## src/rtl/add_arb_pkg.sv

```systemverilog
// add_arb_pkg: shared FSM state encoding and IEEE-754 single field helpers
// for the addsub request arbiter.
package add_arb_pkg;

  typedef enum logic [1:0] {
    IDLE  = 2'd0,
    ISSUE = 2'd1,
    WAIT  = 2'd2,
    RESP  = 2'd3
  } arb_state_t;

  localparam int FP_W     = 32;
  localparam int SIGN_BIT = 31;
  localparam int EXP_MSB  = 30;
  localparam int EXP_LSB  = 23;
  localparam int MANT_W   = 23;

  // True for +0 and -0 (exponent and mantissa all zero, sign ignored).
  function automatic logic is_zero(input logic [FP_W-1:0] fp);
    return (fp[EXP_MSB:EXP_LSB] == '0) && (fp[MANT_W-1:0] == '0);
  endfunction

endpackage

```

## src/rtl/add_req_arb_rr_arbiter.sv

```systemverilog
// rr_arbiter: combinational round-robin pick. Scans from last_grant+1
// upward modulo NUM_CLIENTS and reports the first requesting client as a
// one-hot vector plus its index. The caller registers the result.
module rr_arbiter
  import add_arb_pkg::*;
#(
  parameter int NUM_CLIENTS = 4,
  parameter int IDX_W       = $clog2(NUM_CLIENTS)
) (
  input  logic [NUM_CLIENTS-1:0] req,
  input  logic [IDX_W-1:0]       last_grant,
  output logic [NUM_CLIENTS-1:0] gnt,
  output logic [IDX_W-1:0]       idx,
  output logic                   found
);

  int cand;

  // Rotating priority scan; the client just served is checked last.
  always_comb begin
    gnt   = '0;
    idx   = '0;
    found = 1'b0;
    cand  = 0;
    for (int k = 1; k <= NUM_CLIENTS; k++) begin
      cand = (int'(last_grant) + k) % NUM_CLIENTS;
      if (!found && req[cand[IDX_W-1:0]]) begin
        found                 = 1'b1;
        idx                   = cand[IDX_W-1:0];
        gnt[cand[IDX_W-1:0]]  = 1'b1;
      end
    end
  end

endmodule

```

## src/rtl/add_req_arb.sv

```systemverilog
// add_req_arb: round-robin front-end for the single-precision addsub unit.
// One transaction in flight at a time: IDLE -> ISSUE -> WAIT -> RESP.
// Optional feature macro ADD_ARB_ZERO_BYPASS_EN: requests with a zero
// operand are answered directly (IDLE -> RESP) without touching addsub.
module add_req_arb
  import add_arb_pkg::*;
#(
  parameter int NUM_CLIENTS = 4,
  parameter int DATA_W      = 32
) (
  input  logic                          clk,
  input  logic                          n_rst,
  input  logic [NUM_CLIENTS-1:0]        req,
  input  logic [NUM_CLIENTS*DATA_W-1:0] req_op1,
  input  logic [NUM_CLIENTS*DATA_W-1:0] req_op2,
  input  logic [NUM_CLIENTS-1:0]        req_sub,
  output logic [NUM_CLIENTS-1:0]        req_gnt,
  output logic [NUM_CLIENTS-1:0]        rsp_valid,
  output logic [DATA_W-1:0]             rsp_result,
  output logic                          arb_busy,
  output logic [DATA_W-1:0]             op1,
  output logic [DATA_W-1:0]             op2,
  output logic                          add_start,
  output logic                          add_serv,
  input  logic                          add_busy,
  input  logic                          add_done,
  input  logic [DATA_W-1:0]             add_result
);

  localparam int IDX_W = $clog2(NUM_CLIENTS);

  arb_state_t             state;
  logic [IDX_W-1:0]       last_grant;
  logic [IDX_W-1:0]       owner;
  logic                   serv_pend;

  logic [NUM_CLIENTS-1:0] win_gnt;
  logic [IDX_W-1:0]       win_idx;
  logic                   win_found;
  logic [DATA_W-1:0]      sel_a;
  logic [DATA_W-1:0]      sel_b;

  rr_arbiter #(
    .NUM_CLIENTS (NUM_CLIENTS),
    .IDX_W       (IDX_W)
  ) u_rr (
    .req        (req),
    .last_grant (last_grant),
    .gnt        (win_gnt),
    .idx        (win_idx),
    .found      (win_found)
  );

  // Effective operands of the winning client; subtract flips B's sign only.
  always_comb begin
    sel_a           = req_op1[win_idx*DATA_W +: DATA_W];
    sel_b           = req_op2[win_idx*DATA_W +: DATA_W];
    sel_b[SIGN_BIT] = sel_b[SIGN_BIT] ^ req_sub[win_idx];
  end

`ifdef ADD_ARB_ZERO_BYPASS_EN
  logic              byp_hit;
  logic [DATA_W-1:0] byp_res;

  // x + 0 = x; 0 + 0 is -0 only when both zeros are negative.
  always_comb begin
    byp_hit = is_zero(sel_a) || is_zero(sel_b);
    if (is_zero(sel_a) && is_zero(sel_b))
      byp_res = {sel_a[SIGN_BIT] & sel_b[SIGN_BIT], {(DATA_W-1){1'b0}}};
    else if (is_zero(sel_a))
      byp_res = sel_b;
    else
      byp_res = sel_a;
  end
`endif

  // Transaction FSM; every output is a register updated here.
  always_ff @(posedge clk or negedge n_rst) begin
    if (!n_rst) begin
      state      <= IDLE;
      last_grant <= IDX_W'(NUM_CLIENTS - 1);
      owner      <= '0;
      serv_pend  <= 1'b0;
      req_gnt    <= '0;
      rsp_valid  <= '0;
      rsp_result <= '0;
      arb_busy   <= 1'b0;
      op1        <= '0;
      op2        <= '0;
      add_start  <= 1'b0;
      add_serv   <= 1'b0;
    end else begin
      req_gnt   <= '0;
      rsp_valid <= '0;
      add_start <= 1'b0;
      add_serv  <= 1'b0;
      unique case (state)
        IDLE: begin
          arb_busy <= 1'b0;
          if (win_found) begin
            op1        <= sel_a;
            op2        <= sel_b;
            owner      <= win_idx;
            last_grant <= win_idx;
            req_gnt    <= win_gnt;
            arb_busy   <= 1'b1;
`ifdef ADD_ARB_ZERO_BYPASS_EN
            if (byp_hit) begin
              rsp_result <= byp_res;
              serv_pend  <= 1'b0;
              state      <= RESP;
            end else begin
              state      <= ISSUE;
            end
`else
            state <= ISSUE;
`endif
          end
        end
        ISSUE: begin
          arb_busy <= 1'b1;
          if (!add_busy) begin
            add_start <= 1'b1;
            state     <= WAIT;
          end
        end
        WAIT: begin
          arb_busy <= 1'b1;
          if (add_done) begin
            rsp_result <= add_result;
            serv_pend  <= 1'b1;
            state      <= RESP;
          end
        end
        RESP: begin
          rsp_valid <= NUM_CLIENTS'(1) << owner;
          add_serv  <= serv_pend;
          arb_busy  <= 1'b0;
          state     <= IDLE;
        end
        default: begin
          arb_busy <= 1'b0;
          state    <= IDLE;
        end
      endcase
    end
  end

endmodule

```

## config.mk

```make
export PLATFORM = asap7
export DESIGN_NAME = add_req_arb
export DESIGN_NICKNAME = d
export VERILOG_FILES = /design/src/rtl/add_arb_pkg.sv /design/src/rtl/add_req_arb_rr_arbiter.sv /design/src/rtl/add_req_arb.sv
export SDC_FILE = /design/constraint.sdc
export NUM_CORES = 1
export LEC_CHECK = 0
export BUFFER_PORTS_ARGS = -buffer_cell BUFx2_ASAP7_75t_R
export CORE_MARGIN = 2
export CORE_UTILIZATION = 40
export CORNER = BC
export CTS_BUF_LIST = BUFx4_ASAP7_75t_R BUFx8_ASAP7_75t_R
export CTS_CLUSTER_DIAMETER = 5
export CTS_CLUSTER_SIZE = 20
export DETAILED_ROUTE_END_ITERATION = 10
export GPL_TIMING_DRIVEN = 0
export PLACE_DENSITY = 0.7
export SYNTH_ARGS = -nofsm -noshare
export SYNTH_HDL_FRONTEND = slang
export SYNTH_HIERARCHICAL = 1
export SYNTH_MINIMUM_KEEP_SIZE = 0
export SYNTH_SLANG_ARGS = --single-unit
```

## constraint.sdc

```tcl
# times in ps, capacitances in fF
create_clock -name clk -period 260 [get_ports clk]
set_input_delay 13 -clock clk [delete_from_list [all_inputs] [get_ports clk]]
set_output_delay 13 -clock clk [all_outputs]
set_load 0.5 [all_outputs]
```

## asap7_excerpts/config.mk

```make
# Some lines of asap7/config.mk
# A value set with ?= is a default, which the design's own settings replace.
export DONT_USE_CELLS          = *x1p*_ASAP7* *xp*_ASAP7*
export DONT_USE_CELLS          += SDF* ICG*
export IO_PLACER_H             ?= M4
export IO_PLACER_V             ?= M5
export PLACE_DENSITY ?= 0.60
export MIN_ROUTING_LAYER       ?= M2
export MIN_CLK_ROUTING_LAYER   ?= M4
export MAX_ROUTING_LAYER       ?= M7
```

## asap7_excerpts/tech.lef

```lef
# Some lines of asap7/lef/asap7_tech_1x_201209.lef
LAYER M2
  TYPE ROUTING ;
  DIRECTION HORIZONTAL ;
  WIDTH 0.018 ;
  PITCH 0.045 0.036 ;
END M2
LAYER M3
  TYPE ROUTING ;
  DIRECTION VERTICAL ;
  PITCH 0.036 ;
  WIDTH 0.018 ;
END M3
LAYER M4
  TYPE ROUTING ;
  DIRECTION HORIZONTAL ;
  PITCH 0.048 ;
  WIDTH 0.024 ;
END M4
LAYER M5
  TYPE ROUTING ;
  DIRECTION VERTICAL ;
  PITCH 0.048 ;
  WIDTH 0.024 ;
END M5
LAYER M6
  TYPE ROUTING ;
  DIRECTION HORIZONTAL ;
  PITCH 0.064 ;
  WIDTH 0.032 ;
END M6
LAYER M7
  TYPE ROUTING ;
  DIRECTION VERTICAL ;
  PITCH 0.064 ;
  WIDTH 0.032 ;
  TYPE ROUTING ;
  DIRECTION VERTICAL ;
END M7
# Some lines of asap7/lef/asap7sc7p5t_28_R_1x_220121a.lef
SITE asap7sc7p5t
  CLASS CORE ;
  SIZE 0.054 BY 0.270 ;
END asap7sc7p5t
```

## asap7_excerpts/setRC.tcl

```tcl
# Some lines of asap7/setRC.tcl
# Resistance in kohm and capacitance in fF, per um of wire. Final timing uses extracted values instead.
set_layer_rc -layer M2 -resistance 4.62311E-02 -capacitance 1.84542E-01
set_layer_rc -layer M3 -resistance 3.63251E-02 -capacitance 1.53955E-01
set_layer_rc -layer M4 -resistance 2.03083E-02 -capacitance 1.89434E-01
set_layer_rc -layer M5 -resistance 1.93005E-02 -capacitance 1.71593E-01
set_layer_rc -layer M6 -resistance 1.18619E-02 -capacitance 1.76146E-01
set_layer_rc -layer M7 -resistance 1.25311E-02 -capacitance 1.47030E-01
set_wire_rc -signal -resistance 3.23151E-02 -capacitance 1.73323E-01
set_wire_rc -clock -resistance 5.13971E-02 -capacitance 1.44549E-01
```

## asap7_excerpts/cells.lib

```liberty
/* Parts of the Liberty data used for synthesis and timing (excerpt, values as in the source).
   Cells: for some kinds of gate, the type with the most instances after synthesis of run 1. Some
   cells of the worst setup path after layout of run 1 are included. Delay tables are given for some
   arcs of that path, cut to the rows and columns near its slews and loads. Of an arc's conditions,
   only those that set its delay on the path are kept. Further tables are examples, with their first
   few index points only. Units and nominal conditions, the same in each file, are given once. Other
   cells, attributes and tables are omitted. */
/* asap7/lib/NLDM/asap7sc7p5t_INVBUF_RVT_FF_nldm_220122.lib.gz */
library (asap7sc7p5t_INVBUF_RVT_FF_nldm_211120) {
  delay_model : table_lookup;
  capacitive_load_unit (1,ff);
  leakage_power_unit : "1pW";
  time_unit : "1ps";
  voltage_unit : "1V";
  nom_temperature : 0;
  nom_voltage : 0.77;
  operating_conditions (PVT_0P77V_0C) {
    process : 1;
    temperature : 0;
    voltage : 0.77;
  }
  lu_table_template (delay_template_7x7_x1) {
    variable_1 : input_net_transition;
    variable_2 : total_output_net_capacitance;
  }
  cell (BUFx3_ASAP7_75t_R) {
    area : 0.08748;
    pin (Y) {
      direction : output;
      function : "A";
      max_capacitance : 92.16;
      timing () {
        related_pin : "A";
        timing_sense : positive_unate;
        timing_type : combinational;
        cell_fall (delay_template_7x7_x1) {
          index_1 ("5, 10");
          index_2 ("2.88, 5.76, 11.52");
          values ( \
            "13.7857, 16.5021, 21.2998", \
            "15.4008, 18.1104, 22.91" \
          );
        }
      }
    }
    pin (A) {
      direction : input;
      capacitance : 0.693513;
    }
  }
  cell (INVx1_ASAP7_75t_R) {
    area : 0.04374;
    leakage_power () {
      value : 32.6162;
    }
    pin (Y) {
      direction : output;
      function : "!A";
      max_capacitance : 46.08;
      timing () {
        related_pin : "A";
        timing_sense : negative_unate;
        timing_type : combinational;
        cell_rise (delay_template_7x7_x1) {
          index_1 ("5, 10, 20, 40");
          index_2 ("0.72, 1.44");
          values ( \
            "5.14806, 7.10554", \
            "6.61307, 8.77241", \
            "8.68634, 11.5546", \
            "11.5826, 15.3862" \
          );
        }
      }
    }
    pin (A) {
      direction : input;
      capacitance : 0.683716;
    }
  }
}
/* asap7/lib/NLDM/asap7sc7p5t_OA_RVT_FF_nldm_211120.lib.gz */
library (asap7sc7p5t_OA_RVT_FF_nldm_211120) {
  lu_table_template (delay_template_7x7_x1) {
    variable_1 : input_net_transition;
    variable_2 : total_output_net_capacitance;
  }
  cell (OA211x2_ASAP7_75t_R) {
    area : 0.11664;
    leakage_power () {
      value : 109.87;
    }
    pin (Y) {
      direction : output;
      function : "(A1 * B * C) + (A2 * B * C)";
      max_capacitance : 92.16;
    }
    pin (A1) {
      direction : input;
      capacitance : 0.541166;
    }
    pin (A2) {
      direction : input;
      capacitance : 0.570419;
    }
    pin (B) {
      direction : input;
      capacitance : 0.437017;
    }
    pin (C) {
      direction : input;
      capacitance : 0.447261;
    }
  }
  cell (OAI21x1_ASAP7_75t_R) {
    area : 0.11664;
    pin (Y) {
      direction : output;
      function : "(!A1 * !A2) + (!B)";
      max_capacitance : 46.08;
      timing () {
        related_pin : "B";
        timing_sense : negative_unate;
        timing_type : combinational;
        when : "(!A1 * A2)";
        cell_rise (delay_template_7x7_x1) {
          index_1 ("10, 20");
          index_2 ("0.72, 1.44");
          values ( \
            "5.77036, 7.0775", \
            "7.50921, 9.28714" \
          );
        }
      }
    }
    pin (A1) {
      direction : input;
      capacitance : 1.23921;
    }
    pin (A2) {
      direction : input;
      capacitance : 1.07892;
    }
    pin (B) {
      direction : input;
      capacitance : 1.37889;
    }
  }
}
/* asap7/lib/NLDM/asap7sc7p5t_SIMPLE_RVT_FF_nldm_211120.lib.gz */
library (asap7sc7p5t_SIMPLE_RVT_FF_nldm_250407) {
  lu_table_template (delay_template_7x7) {
    variable_1 : input_net_transition;
    variable_2 : total_output_net_capacitance;
  }
  cell (NAND2x1_ASAP7_75t_R) {
    area : 0.08748;
    cell_leakage_power : 73.0228;
    leakage_power () {
      value : 73.0228;
    }
    pin (Y) {
      direction : output;
      function : "(!A) + (!B)";
      max_capacitance : 46.08;
    }
    pin (A) {
      direction : input;
      capacitance : 1.07898;
    }
    pin (B) {
      direction : input;
      capacitance : 1.08055;
    }
  }
  cell (OR3x1_ASAP7_75t_R) {
    area : 0.08748;
    cell_leakage_power : 72.8067;
    leakage_power () {
      value : 72.8067;
    }
    pin (Y) {
      direction : output;
      function : "(A) + (B) + (C)";
      max_capacitance : 46.08;
      timing () {
        related_pin : "C";
        timing_sense : positive_unate;
        timing_type : combinational;
        cell_fall (delay_template_7x7) {
          index_1 ("10, 20");
          index_2 ("1.44, 2.88");
          values ( \
            "23.1986, 27.4568", \
            "24.8895, 29.1497" \
          );
        }
      }
    }
    pin (A) {
      direction : input;
      capacitance : 0.653695;
    }
    pin (B) {
      direction : input;
      capacitance : 0.613187;
    }
    pin (C) {
      direction : input;
      capacitance : 0.646268;
    }
  }
}
/* asap7/lib/NLDM/asap7sc7p5t_SEQ_RVT_FF_nldm_220123.lib */
library (asap7sc7p5t_SEQ_RVT_FF_nldm_220123) {
  lu_table_template (delay_template_7x7) {
    variable_1 : input_net_transition;
    variable_2 : total_output_net_capacitance;
  }
  power_lut_template (passive_power_template_7x1) {
    variable_1 : input_transition_time;
  }
  cell (DFFASRHQNx1_ASAP7_75t_R) {
    area : 0.37908;
    leakage_power () {
      value : 190.671;
    }
    pin (QN) {
      direction : output;
      function : "IQN";
      max_capacitance : 46.08;
      timing () {
        related_pin : "CLK";
        timing_sense : non_unate;
        timing_type : rising_edge;
        cell_fall (delay_template_7x7) {
          index_1 ("5, 10, 20");
          index_2 ("1.44, 2.88");
          values ( \
            "40.4407, 46.7566", \
            "41.9779, 48.2945", \
            "44.7739, 51.0991" \
          );
        }
      }
    }
    pin (CLK) {
      direction : input;
      capacitance : 0.503152;
      internal_power () {
        when : "(!D * !RESETN * !SETN * !QN)";
        rise_power (passive_power_template_7x1) {
          index_1 ("5, 10");
          values ( \
            "0.3345, 0.32966" \
          );
        }
      }
    }
    pin (D) {
      direction : input;
      capacitance : 0.623429;
    }
    pin (RESETN) {
      direction : input;
      capacitance : 0.802909;
    }
    pin (SETN) {
      direction : input;
      capacitance : 1.16446;
    }
    ff (IQN,IQNN) {
      clear : "!SETN";
      clocked_on : "CLK";
      next_state : "!D";
      preset : "!RESETN";
    }
  }
}
```

==> The excerpt's cells in the synthesized netlist of run 1 <==
{ "synth_cells_by_type": {"columns": ["cell", "count", "area_um2"], "rows": [
  ["INVx1", 249, 10.891],
  ["NAND2x1", 133, 11.635],
  ["OA211x2", 132, 15.396],
  ["DFFASRHQNx1", 114, 43.215],
  ["OR3x1", 69, 6.036],
  ["OAI21x1", 68, 7.932],
  ["BUFx3", 10, 0.875],
  ["other types (19)", 162, 15.338],
  ["total", 937, 111.318]
]} }

==> Slew, load and delay along the final worst setup path of run 1 <==
Loads are pin plus wire capacitance. Wire resistance can move a delay away from a plain table lookup.
{ "layout_path_start": {"path_kind": "register to register", "launch_clock_arrival_ps": 56.6} }
{ "layout_path_arcs": {"columns": ["cell", "pins", "edge_in_out", "wire_delay_in_ps", "input_slew_ps", "fanout", "output_load_fF", "arc_delay_ps", "out_arrival_ps"], "rows": [
  ["DFFASRHQNx1", "CLK to QN", "rise to fall", 0.0, 12.9, 2, 1.56, 43.3, 99.9],
  ["INVx1", "A to Y", "fall to rise", 0.1, 19.8, 1, 1.34, 11.1, 111.1],
  ["BUFx6f", "A to Y", "rise to rise", 0.0, 13.3, 8, 7.39, 15.9, 127.0],
  ["INVx2", "A to Y", "rise to fall", 0.4, 11.3, 3, 2.16, 6.8, 134.2],
  ["AO221x1", "C to Y", "fall to fall", 0.1, 8.3, 1, 0.70, 21.6, 156.0],
  ["AO21x1", "A2 to Y", "fall to fall", 0.1, 8.6, 1, 1.64, 17.1, 173.1],
  ["BUFx6f", "A to Y", "fall to fall", 0.2, 11.7, 5, 6.45, 15.6, 188.9],
  ["BUFx3", "A to Y", "fall to fall", 0.8, 9.7, 10, 8.52, 19.4, 209.1],
  ["BUFx2", "A to Y", "fall to fall", 2.2, 19.9, 10, 8.73, 26.2, 237.5],
  ["OA211x2", "A1 to Y", "fall to fall", 3.1, 28.6, 1, 1.43, 27.2, 267.8],
  ["OR3x1", "C to Y", "fall to fall", 0.2, 11.1, 1, 1.80, 24.4, 292.4],
  ["OAI21x1", "B to Y", "fall to rise", 0.2, 14.6, 1, 0.68, 6.5, 299.1]
]} }
{ "layout_path_end": {"t_arrival_ps": 299.1, "t_required_ps": 304.3, "path_slack_ps": 5.2} }

==> results.cfg, run 1 <==
[outcome]
status = finished, final reports clean

[global_routing]
grt_pass1_vias = 11640
overflow = 0
grt_first_pass_wirelength_mm = 6.490
grt_max_degree = 49
grtUsageTotal_pct = 12.01

[floorplanning]
fp.dieW_um = 20.68
ioPinCount = 407
initial_core_util_pct = 40.77
core_area_um2 = 273.0
die_y_um = 20.68
row_count = 61
die_area_um2 = 427.7

[hold_path]
hp-class = in -> reg
min_from = req_op1[99]

[drt]
drt_wl_total_mm = 4.592
antenna_left = 0
routed_via_density = 6.430
wl_per_cell_um = 2.308
drt_iter0_markers = 386
dr.pass1.iters = 5
vias = 12800
drc = 0

[final_layout]
drive_above_1_share_pct = 57.71
area_delta_synth_final_pct = 64.69
multiInputGateArea_um2 = 50.72
fin_nets = 2155
mostFrequentLayoutCell = BUFx2
nFillCells = 1343
utilization_pct = 67.14
regArea_um2 = 43.22
antenna_cells = 0
layout_common_cells = BUFx2 (817), INVx1 (246), NAND2x1 (133)

[timing]
skew_ps = 6.928
period_needed_ps = 254.8
finalMaxSlewViolations = 0
slew_headroom_pct = 57.48
period_share_pct = 98.01
final_hold_viol_count = 0
tightest_slew_ps = 136.1
finalSetupViolations = 0
fmax_mhz = 3924

[critical_path]
crit_path_end_kind = flop
criticalPathCategory = reg -> reg
crit_required_ps = 304
critPathLaunchType = flop
r2r_start = last_grant[1]
crit_start = last_grant[1]
cp_max_fo = 10
cp.arrival_ps = 299

[pwr]
total_power_mw = 4.994
vdd_drop_max_v = 0.01180
pwr_density_cell_nw_per_um2 = 27240
leakagePower_nw = 95.70

[clock_network]
numCtsBuffers = 17
clkTransAtPathRegs_ps = 15
cts_buffer_depth = 2
htreeDepth = 4
clock-sinks = 114
cts_tree = built
cts_root_buf = BUFx4
clock_latency_ps = 61

[synthesis]
yosysUniqueCellTypes = 26
netlist_area_um2 = 111.3
synth.avg_cell_area_um2 = 0.1188
ys_warn_count = 33
yosys_most_used_dff = DFFASRHQNx1
syn_inst = 937
synth_area_leaders = DFFASRHQNx1 (39%), OA211x2 (14%), NAND2x1 (10%)
yosysSeqAreaShare_pct = 38.82
async_flop_share_pct = 100.0
synth_top_area_cell = DFFASRHQNx1
yosys.area.top_type_share_pct = 38.82
ys_seq_elements = 114

[run]
cap_violations = 0

[placement]
routabilityCongestion = 0.6112
dpl.hpwl_mm = 3.255
port_buffers = 404
synth_stat cells, types with 5 or more instances:
library cell,number
AND3x1,5
OAI21x1,68
DFFASRHQNx1,114
NAND2x1,133
AND2x2,37
BUFx2,42
OR3x1,69
AO21x1,36
OA21x2,6
BUFx3,10
BUFx6f,13
INVx1,249
OA211x2,132
repair_timing:
| item | CTS | global route |
|---|---|---|
| endpoints found under the setup margin | 52 | 62 |
| setup buffers | 0 | 1 |
| resized for setup | 2 | 9 |
| hold endpoints to repair | 136 | 48 |
| hold buffers | 323 | 56 |
kinds of logic after synthesis:
group / Yosys count / share of synthesized area, %
and+or+nand+nor: 251 / 19.84
xor gates and xnor gates: 4 / 0.5763
DFF: 114 / 38.82
AOI/OAI and AO/OA: 247 / 25.15
other: 1 / 0.03929
buffers and inverters: 320 / 15.57
state kept, by name, summed over array words and instances (netlist names):
register / count
op1: 32
op2: 32
rsp_result: 32
req_gnt: 4
rsp_valid: 4
last_grant: 2
owner: 2
state: 2
add_serv: 1
add_start: 1
arb_busy: 1
serv_pend: 1
power by group:
group | switching [mW] | leakage [nW] | internal (mW)
sequential | 0.202 | 13.0 | 1.10
combinational | 1.49 | 79.0 | 1.53
clock | 0.339 | 3.67 | 0.331
total | 2.03 | 95.7 | 2.96
worst paths after layout:
kind | endpoint | slack [ps] | cells past startpoint
setup reg to reg | op1[5] | 5 | 11
hold / removal | op1[3] | 1 | 6
min in group asynchronous | op1[19] | 9 | 5
setup / recovery | op1[5] | 5 | 11
max in group asynchronous | last_grant[0] | 166 | 7
hold reg to reg | serv_pend | 37 | 1
routing by layer:
metal	global-route usage, %	routed length [um]	vias up
M1	-	-	4688
M2	24.02	1389	6492
M3	22.64	2054	1303
M4	6.211	752	311
M5	6.577	395	2
M6	0	0	0
M7	0	0	-
area by class of cell:
cell class	instances	area share, %
buffer	67	3.507
clock inverter	15	1.376
tie	114	2.720
clock buffer	17	1.583
tap	122	1.941
sequential	114	23.57
multi-input combinational	502	27.67
timing repair buffer	786	31.54
inverter	253	6.092
stage by stage:
step                      area [um2]  hold WS, ps  setup TNS (ps)  worst slack [ps]  cells
final                          183.3        1.417               0             5.181   1990
after global routing           183.3      -0.3564          -5.549            -1.331   1990
after CTS                      178.9       -8.845               0            0.6784   1933
after detailed placement       149.9        21.51          -5.651            -2.492   1578
after global placement         149.3        31.53               0            0.6988   1576
after floorplan                116.3       -12.79               0             24.34   1050
worst max-delay path, stage by stage, from the launching register on:
cell         delay [ps]
DFFASRHQNx1          43
INVx1                11
BUFx6f               16
INVx2                 7
AO221x1              22
AO21x1               17
BUFx6f               16
BUFx3                19
BUFx2                26
OA211x2              27
OR3x1                24
OAI21x1               6
Note: power is estimated with default switching activity, not from simulation.
==> inputs of run 2 (changes only) <==
--- a/config.mk
+++ b/config.mk
@@ -17,6 +17,4 @@
 export PLACE_DENSITY = 0.7
 export SYNTH_ARGS = -nofsm -noshare
 export SYNTH_HDL_FRONTEND = slang
-export SYNTH_HIERARCHICAL = 1
-export SYNTH_MINIMUM_KEEP_SIZE = 0
 export SYNTH_SLANG_ARGS = --single-unit
==> run 2 against run 1 <==
  * Register-to-register slack barely moved
  * Clock-buffer cell count rose by 1
  * Final cell count decreased by 2.3%
  * Worst hold slack better by 0.86 ps
  * Synthesized area rose by 4.1%
  * Via count rose by 3.1%
  * Sequential power fell by 10%
  * Total power grew 6.8%
  * Non-clock buffer count up 40
  * Setup slack gained 0.10 ps
  * Global-route usage up 0.41 points
  * Critical path type unchanged
  * Critical endpoint is now op1[27]
  * Largest cell class unchanged
==> results.cfg, run 2 <==
[outcome]
status = finished, final reports clean

[critical_path]
cp_max_fo = 10
crit_start = last_grant[0]
crit_cells = 10
timing.rr.end = op1[27]
crit_path_end_kind = flop
r2r_start = last_grant[0]
r2r_cells = 10
critPathBufInv = 5
r2r_slack_ps = 5
crit_family = buffers and inverters
crit_required_ps = 305
cp.arrival_ps = 300
cp-endpoint = op1[27]
path_cells = BUFx3 > NAND2x1 > AO21x1 > BUFx2 > BUFx2 > AND4x1 > AO21x1 > BUFx2 > AO221x1 > BUFx2
criticalPathCategory = reg -> reg
slowest_delay_ps = 40
critPathLaunchType = flop
path_common_cell = BUFx2
slowest_stage = DFFASRHQNx1

[pwr]
vdd_drop_max_v = 0.008811
leakagePower_nw = 102.0
total_power_mw = 5.334
pwr_density_cell_nw_per_um2 = 28520

[timing]
skew_ps = 3.280
period_needed_ps = 254.7
finalSetupViolations = 0
final_hold_viol_count = 0
period_share_pct = 97.97
finalMaxSlewViolations = 0
fmax_mhz = 3926
rsz0062_at_grt = true
slew_headroom_pct = 62.45
tightest_slew_ps = 120.1

[floorplanning]
fp.dieW_um = 21.02
die_y_um = 21.02
die_area_um2 = 441.7
row_count = 62
core_area_um2 = 283.8
initial_core_util_pct = 40.81
ioPinCount = 407

[clock_network]
cts_root_buf = BUFx4
cts_setup_buffers = 0
clock_latency_ps = 58
clkTransAtPathRegs_ps = 14
cts_buffer_depth = 2
htreeDepth = 4
clock-sinks = 114
numCtsBuffers = 17
cts_tree = built

[synthesis]
async_flop_share_pct = 100.0
synth_most_common_cell = AO21x1
synth.avg_cell_area_um2 = 0.1307
yosys_most_used_dff = DFFASRHQNx1
netlist_area_um2 = 115.8
syn_inst = 886
ys_seq_elements = 114
ys_warn_count = 1
synth_top_area_cell = DFFASRHQNx1
yosysSeqAreaShare_pct = 37.31
yosys-top-cells-count = AO21x1 (128), INVx1 (119), DFFASRHQNx1 (114), BUFx2 (85), AND4x1 (83)
synth_area_leaders = DFFASRHQNx1 (37%), AO21x1 (9.7%), AO221x1 (7.9%)
yosysUniqueCellTypes = 33
yosys.area.top_type_share_pct = 37.31

[final_layout]
nFillCells = 1446
antenna_cells = 0
layout_common_cells = BUFx2 (867), AO21x1 (128), INVx1 (119)
reg.largest.list = op1 x32, op2 x32, rsp_result x32
mostFrequentLayoutCell = BUFx2
utilization_pct = 65.90
fin_nets = 2108
multiInputGateArea_um2 = 58.44
area_delta_synth_final_pct = 61.47
drive_above_1_share_pct = 59.20
regArea_um2 = 43.22

[global_routing]
grt_max_degree = 50
grtUsageTotal_pct = 12.42
overflow = 0
grt_first_pass_wirelength_mm = 6.753
grt_pass1_vias = 11710

[drt]
wl_per_cell_um = 2.475
vias = 13190
routed_via_density = 6.780
antenna_left = 0
drt_iter0_markers = 360
dr.pass1.iters = 4
drc = 0
drt_wl_total_mm = 4.813

[run]
cap_violations = 0

[placement]
routabilityCongestion = 0.5922
dpl.hpwl_mm = 3.533
port_buffers = 404

[hold_path]
hp-class = in -> reg
==> run 2: cell types whose count changed after synthesis, sizes merged, moves of 36 or more <==
| cell | previous run | this run |
|---|---|---|
| AND2 | 37 | 96 |
| AND3 | 6 | 52 |
| AND4 | 0 | 84 |
| AND5 | 0 | 46 |
| AO21 | 36 | 168 |
| AO221 | 2 | 63 |
| BUF | 67 | 103 |
| INV | 253 | 119 |
| NAND2 | 133 | 7 |
| OA211 | 132 | 2 |
| OAI21 | 68 | 1 |
| OR3 | 69 | 3 |
==> run 2: cells by family after synthesis <==
kind of cell	synth area share, %
AND/OR/NAND/NOR	27.14
flip-flops	37.31
other	0.03776
AO/OA/AOI/OAI	22.76
XOR/XNOR	0.5538
buffers and inverters	12.21
==> run 2: through the flow <==
| stage | setup TNS (ps) | setup slack [ps] | hold WS, ps | cell area, um2 | std cells |
|---|---|---|---|---|---|
| after detailed placement | 0 | 22.85 | 16.73 | 154.5 | 1529 |
| after CTS | 0 | 5.080 | -19.30 | 182.0 | 1877 |
| final | 0 | 5.281 | 2.282 | 187.0 | 1945 |
| after global routing | -1.729 | -0.9651 | 0.09156 | 187.0 | 1945 |
| after floorplan | 0 | 49.48 | -12.79 | 120.8 | 999 |
| after global placement | 0 | 22.20 | 27.53 | 153.8 | 1527 |
==> run 2: worst min path at each step <==
stage | startpoint | end | slack [ps] | cells after the start
2_1_floorplan | n_rst | last_grant[0] | -13 | 0
3_3_place_gp | req[1] | req_gnt[1] | 28 | 2
3_5_place_dp | n_rst | op1[4] | 17 | 1
4_1_cts | req_op1[121] | op1[25] | -19 | 3
5_1_grt | req_op1[51] | op1[19] | 0.09 | 5
6_report | req_op2[60] | op2[28] | 2 | 5
==> run 2: final cells by class <==
class	count	area share [%]
Buffer	103	4.817
Clock buffer	18	1.606
Clock inverter	14	0.7873
Inverter	119	2.783
Multi-Input combinational cell	549	31.24
Sequential cell	114	23.10
Tap cell	124	1.933
Tie cell	114	2.666
Timing Repair Buffer	790	31.06
==> run 2: tightest hold or removal path, stage by stage <==
cell and delay [ps]:
BUFx2 10, AND3x1 9, AO221x1 16, AO21x1 12
BUFx2 12
==> run 2: power breakdown <==
part / internal, mW / switching, mW / total, mW
Sequential: 1.07 / 0.0995 / 1.17
Combinational: 1.97 / 1.54 / 3.51
Clock: 0.332 / 0.324 / 0.656
==> run 2: what timing repair did <==
item	CTS	global route
gates resized for setup	0	5
endpoints found under the setup margin	0	29
hold buffers	316	68
endpoints found under the hold margin	216	29
==> run 2: per-layer routing <==
| layer | wire (um) | global-route usage [%] |
|---|---|---|
| M2 | 1538 | 25.44 |
| M7 | 0 | 0 |
| M4 | 816 | 7.548 |
| M5 | 423 | 6.487 |
| M3 | 2035 | 22.23 |
| M6 | 0 | 0 |
==> inputs of run 3 (changes only) <==
--- a/config.mk
+++ b/config.mk
@@ -5,6 +5,7 @@
 export SDC_FILE = /design/constraint.sdc
 export NUM_CORES = 1
 export LEC_CHECK = 0
+export ABC_AREA = 1
 export BUFFER_PORTS_ARGS = -buffer_cell BUFx2_ASAP7_75t_R
 export CORE_MARGIN = 2
 export CORE_UTILIZATION = 40
@@ -14,7 +15,7 @@
 export CTS_CLUSTER_SIZE = 20
 export DETAILED_ROUTE_END_ITERATION = 10
 export GPL_TIMING_DRIVEN = 0
-export PLACE_DENSITY = 0.7
+export PLACE_DENSITY = 0.69
 export SYNTH_ARGS = -nofsm -noshare
 export SYNTH_HDL_FRONTEND = slang
 export SYNTH_SLANG_ARGS = --single-unit
==> run 3 against run 2 <==
  * The run now ends with setup timing unresolved
  * Clock skew is essentially flat
  * Non-clock buffer count grew 352
  * Core utilization grew 10 points
  * Design area grew 23%
  * Wire length grew 23%
  * Total power grew 63%
  * Setup slack lost 48 ps
  * Critical path depth grew 4
  * Die area grew 5.2%
  * Sequential power grew 13%
  * Critical path type unchanged
  * Critical endpoint is now op2[21]
  * Largest power group unchanged
==> results.cfg, run 3 <==
[outcome]
status = complete, but fails checks
violations = setup timing

[synthesis]
synth_top_area_cell = DFFASRHQNx1
yosysSeqAreaShare_pct = 35.04
yosysUniqueCellTypes = 25
yosys_most_used_dff = DFFASRHQNx1
async_flop_share_pct = 100.0
synth_most_common_cell = INVx1
ys_seq_elements = 114
synth.avg_cell_area_um2 = 0.1141
yosys.area.top_type_share_pct = 35.04
yosys-top-cells-count = INVx1 (273), AOI21x1 (181), NAND2x1 (148), DFFASRHQNx1 (114), AND2x2 (73)
syn_inst = 1081
synth_area_leaders = DFFASRHQNx1 (35%), AOI21x1 (17%), NAND2x1 (10%)
netlist_area_um2 = 123.3
ys_warn_count = 1

[critical_path]
path_cells = BUFx6f > INVx2 > AND2x2 > OAI21x1 > NAND2x2 > NOR2x2 > BUFx3 > AOI21x1 > OAI21x1 > BUFx3 > BUFx4f > AOI21x1 > AOI21x1 > AOI21x1
r2r_slack_ps = -43
path_common_cell = AOI21x1
critPathBufInv = 5
criticalPathCategory = reg -> reg
slowest_delay_ps = 47
slowest_stage = DFFASRHQNx1
crit_required_ps = 304
crit_path_end_kind = flop
crit_family = buffers and inverters
critPathLaunchType = flop
cp_max_fo = 10
cp.arrival_ps = 347

[final_layout]
mostFrequentLayoutCell = BUFx2
layout_common_cells = BUFx2 (1,153), INVx1 (270), AOI21x1 (181)
drive_above_1_share_pct = 60.71
utilization_pct = 76.12
antenna_cells = 0
reg.largest.list = op1 x32, op2 x32, rsp_result x32
finalNonFillerCells = 2541
area_delta_synth_final_pct = 86.58
fin_nets = 2700

[drt]
drt_iter0_markers = 179
routed_via_density = 6.192
antenna_left = 0
wl_per_cell_um = 2.335
vias = 15740
drc = 0
drt_wl_total_mm = 5.934
dr.pass1.iters = 4

[floorplanning]
ioPinCount = 407
row_count = 64
initial_core_util_pct = 40.80
fp.dieW_um = 21.56
die_area_um2 = 464.8
die_y_um = 21.56
core_area_um2 = 302.3

[global_routing]
grtUsageTotal_pct = 11.78
grt_pass1_vias = 12450
grt_first_pass_wirelength_mm = 6.782
grt_max_degree = 60
overflow = 0

[pwr]
leakagePower_nw = 129.2
p_seq_share_pct = 15.2
pwr_density_cell_nw_per_um2 = 37760
switching_power_mw = 4.123
combinationalPowerShare_pct = 77.0
netSwitchingFraction_pct = 47.44
vdd_drop_max_v = 0.01577
clockPowerShare_pct = 7.8
p_int_mw = 4.567

[timing]
slew_headroom_pct = 47.48
finalMaxSlewViolations = 0
layout_setup_ws_ps = -42.80
period_share_pct = 116.5
skew_ps = 3.244
period_needed_ps = 302.8
rsz0062_at_grt = true
finalSetupViolations = 68
final_hold_viol_count = 0
fmax_mhz = 3302
tightest_slew_ps = 168.1

[clock_network]
htreeDepth = 4
cts_buffer_depth = 2
numCtsBuffers = 17
clkTransAtPathRegs_ps = 15
clock-sinks = 114
cts_tree = built
cts_root_buf = BUFx4
clock_latency_ps = 59

[placement]
dpl.hpwl_mm = 3.385
placed_cells = 1730
port_buffers = 406
routabilityCongestion = 0.5901

[hold_path]
hp-class = in -> reg

[run]
cap_violations = 0
-- run 3: cell count changes in the layout (fill, tap and decap cells not counted), moves of 42 or more --
| cell | before | now |
|---|---|---|
| AO21x1 | 128 | 39 |
| AND4x1 | 83 | 0 |
| AOI21x1 | 2 | 181 |
| NAND2x1 | 7 | 130 |
| OR2x2 | 2 | 45 |
| AO221x1 | 63 | 0 |
| AND3x1 | 51 | 9 |
| AND5x1 | 46 | 0 |
| BUFx2 | 867 | 1153 |
| INVx1 | 119 | 270 |
-- run 3: path summary, 6_finish.rpt --
kind	start	endpoint	cells after the start
max	last_grant[0]	op2[21]	14
min	req_op2[70]	op2[6]	7
max reg2reg	last_grant[0]	op2[21]	14
min reg2reg	serv_pend	add_serv	1
max in group asynchronous	n_rst	last_grant[0]	8
min in group asynchronous	n_rst	op1[16]	6
-- run 3: worst min-delay path: cells and delay by family --
kind                   cells  cell delay, ps
buffers and inverters      4              40
AO/OA/AOI/OAI              2              16
AND/OR/NAND/NOR            1               5
-- run 3: layout make-up --
type | instances | area, um2
timing repair buffer | 1188 | 88.70
fill | 1233 | 72.19
buffer | 57 | 7.844
clock buffer | 17 | 2.901
multi-input combinational | 632 | 64.44
tap | 128 | 3.732
sequential | 114 | 43.22
clock inverter | 15 | 2.143
inverter | 276 | 12.17
tie | 114 | 4.986
-- run 3: logic make-up after synthesis --
group	count (synthesis)	share of synthesized area, %
compound gates	302	27.35
xor+xnor	6	0.7801
buf+inv	334	13.68
flops	114	35.04
other cells	1	0.03546
simple gates	324	23.12
-- run 3: what timing repair did --
item	4_1_cts	5_1_grt
pin swaps	21	14
cloned	6	6
setup buffers	17	12
gates resized for setup	72	51
setup endpoints to repair	69	69
endpoints found under the hold margin	158	82
hold buffers	358	382
-- run 3: power groups by stage --
stage / Combinational (mW) / Clock (mW) / Sequential [mW]
finish: 6.69 / 0.678 / 1.32
global route: 6.90 / 0.706 / 1.33
CTS: 5.90 / 0.682 / 1.31
detailed placement: 5.14 / 0 / 1.32
global placement: 5.10 / 0 / 1.32
floorplan: 4.14 / 0 / 1.31
-- run 3: routing by layer --
layer  vias up  GRT usage [%]  wire (um)
M1        5763              -          -
M2        8002          23.35       1668
M3        1629          22.35       2869
M4         327          7.792       1001
M5          10          4.619        384
M6           4              0          4
M7           -              0          6
-- run 3: metrics by stage --
| stage | setup TNS [ps] | hold WS [ps] | instance area [um2] | setup WS [ps] | total power, mW |
|---|---|---|---|---|---|
| after global routing | -2579 | 0.1439 | 230.1 | -49.16 | 8.938 |
| after global placement | -3054 | 27.58 | 162.4 | -49.86 | 6.425 |
| after detailed placement | -3134 | 15.88 | 163.0 | -52.56 | 6.464 |
| final | -1959 | 2.119 | 230.1 | -42.80 | 8.690 |
| after CTS | -1737 | -23.74 | 198.4 | -32.07 | 7.889 |
| after floorplan | -767.4 | -12.79 | 129.0 | -13.68 | 5.442 |
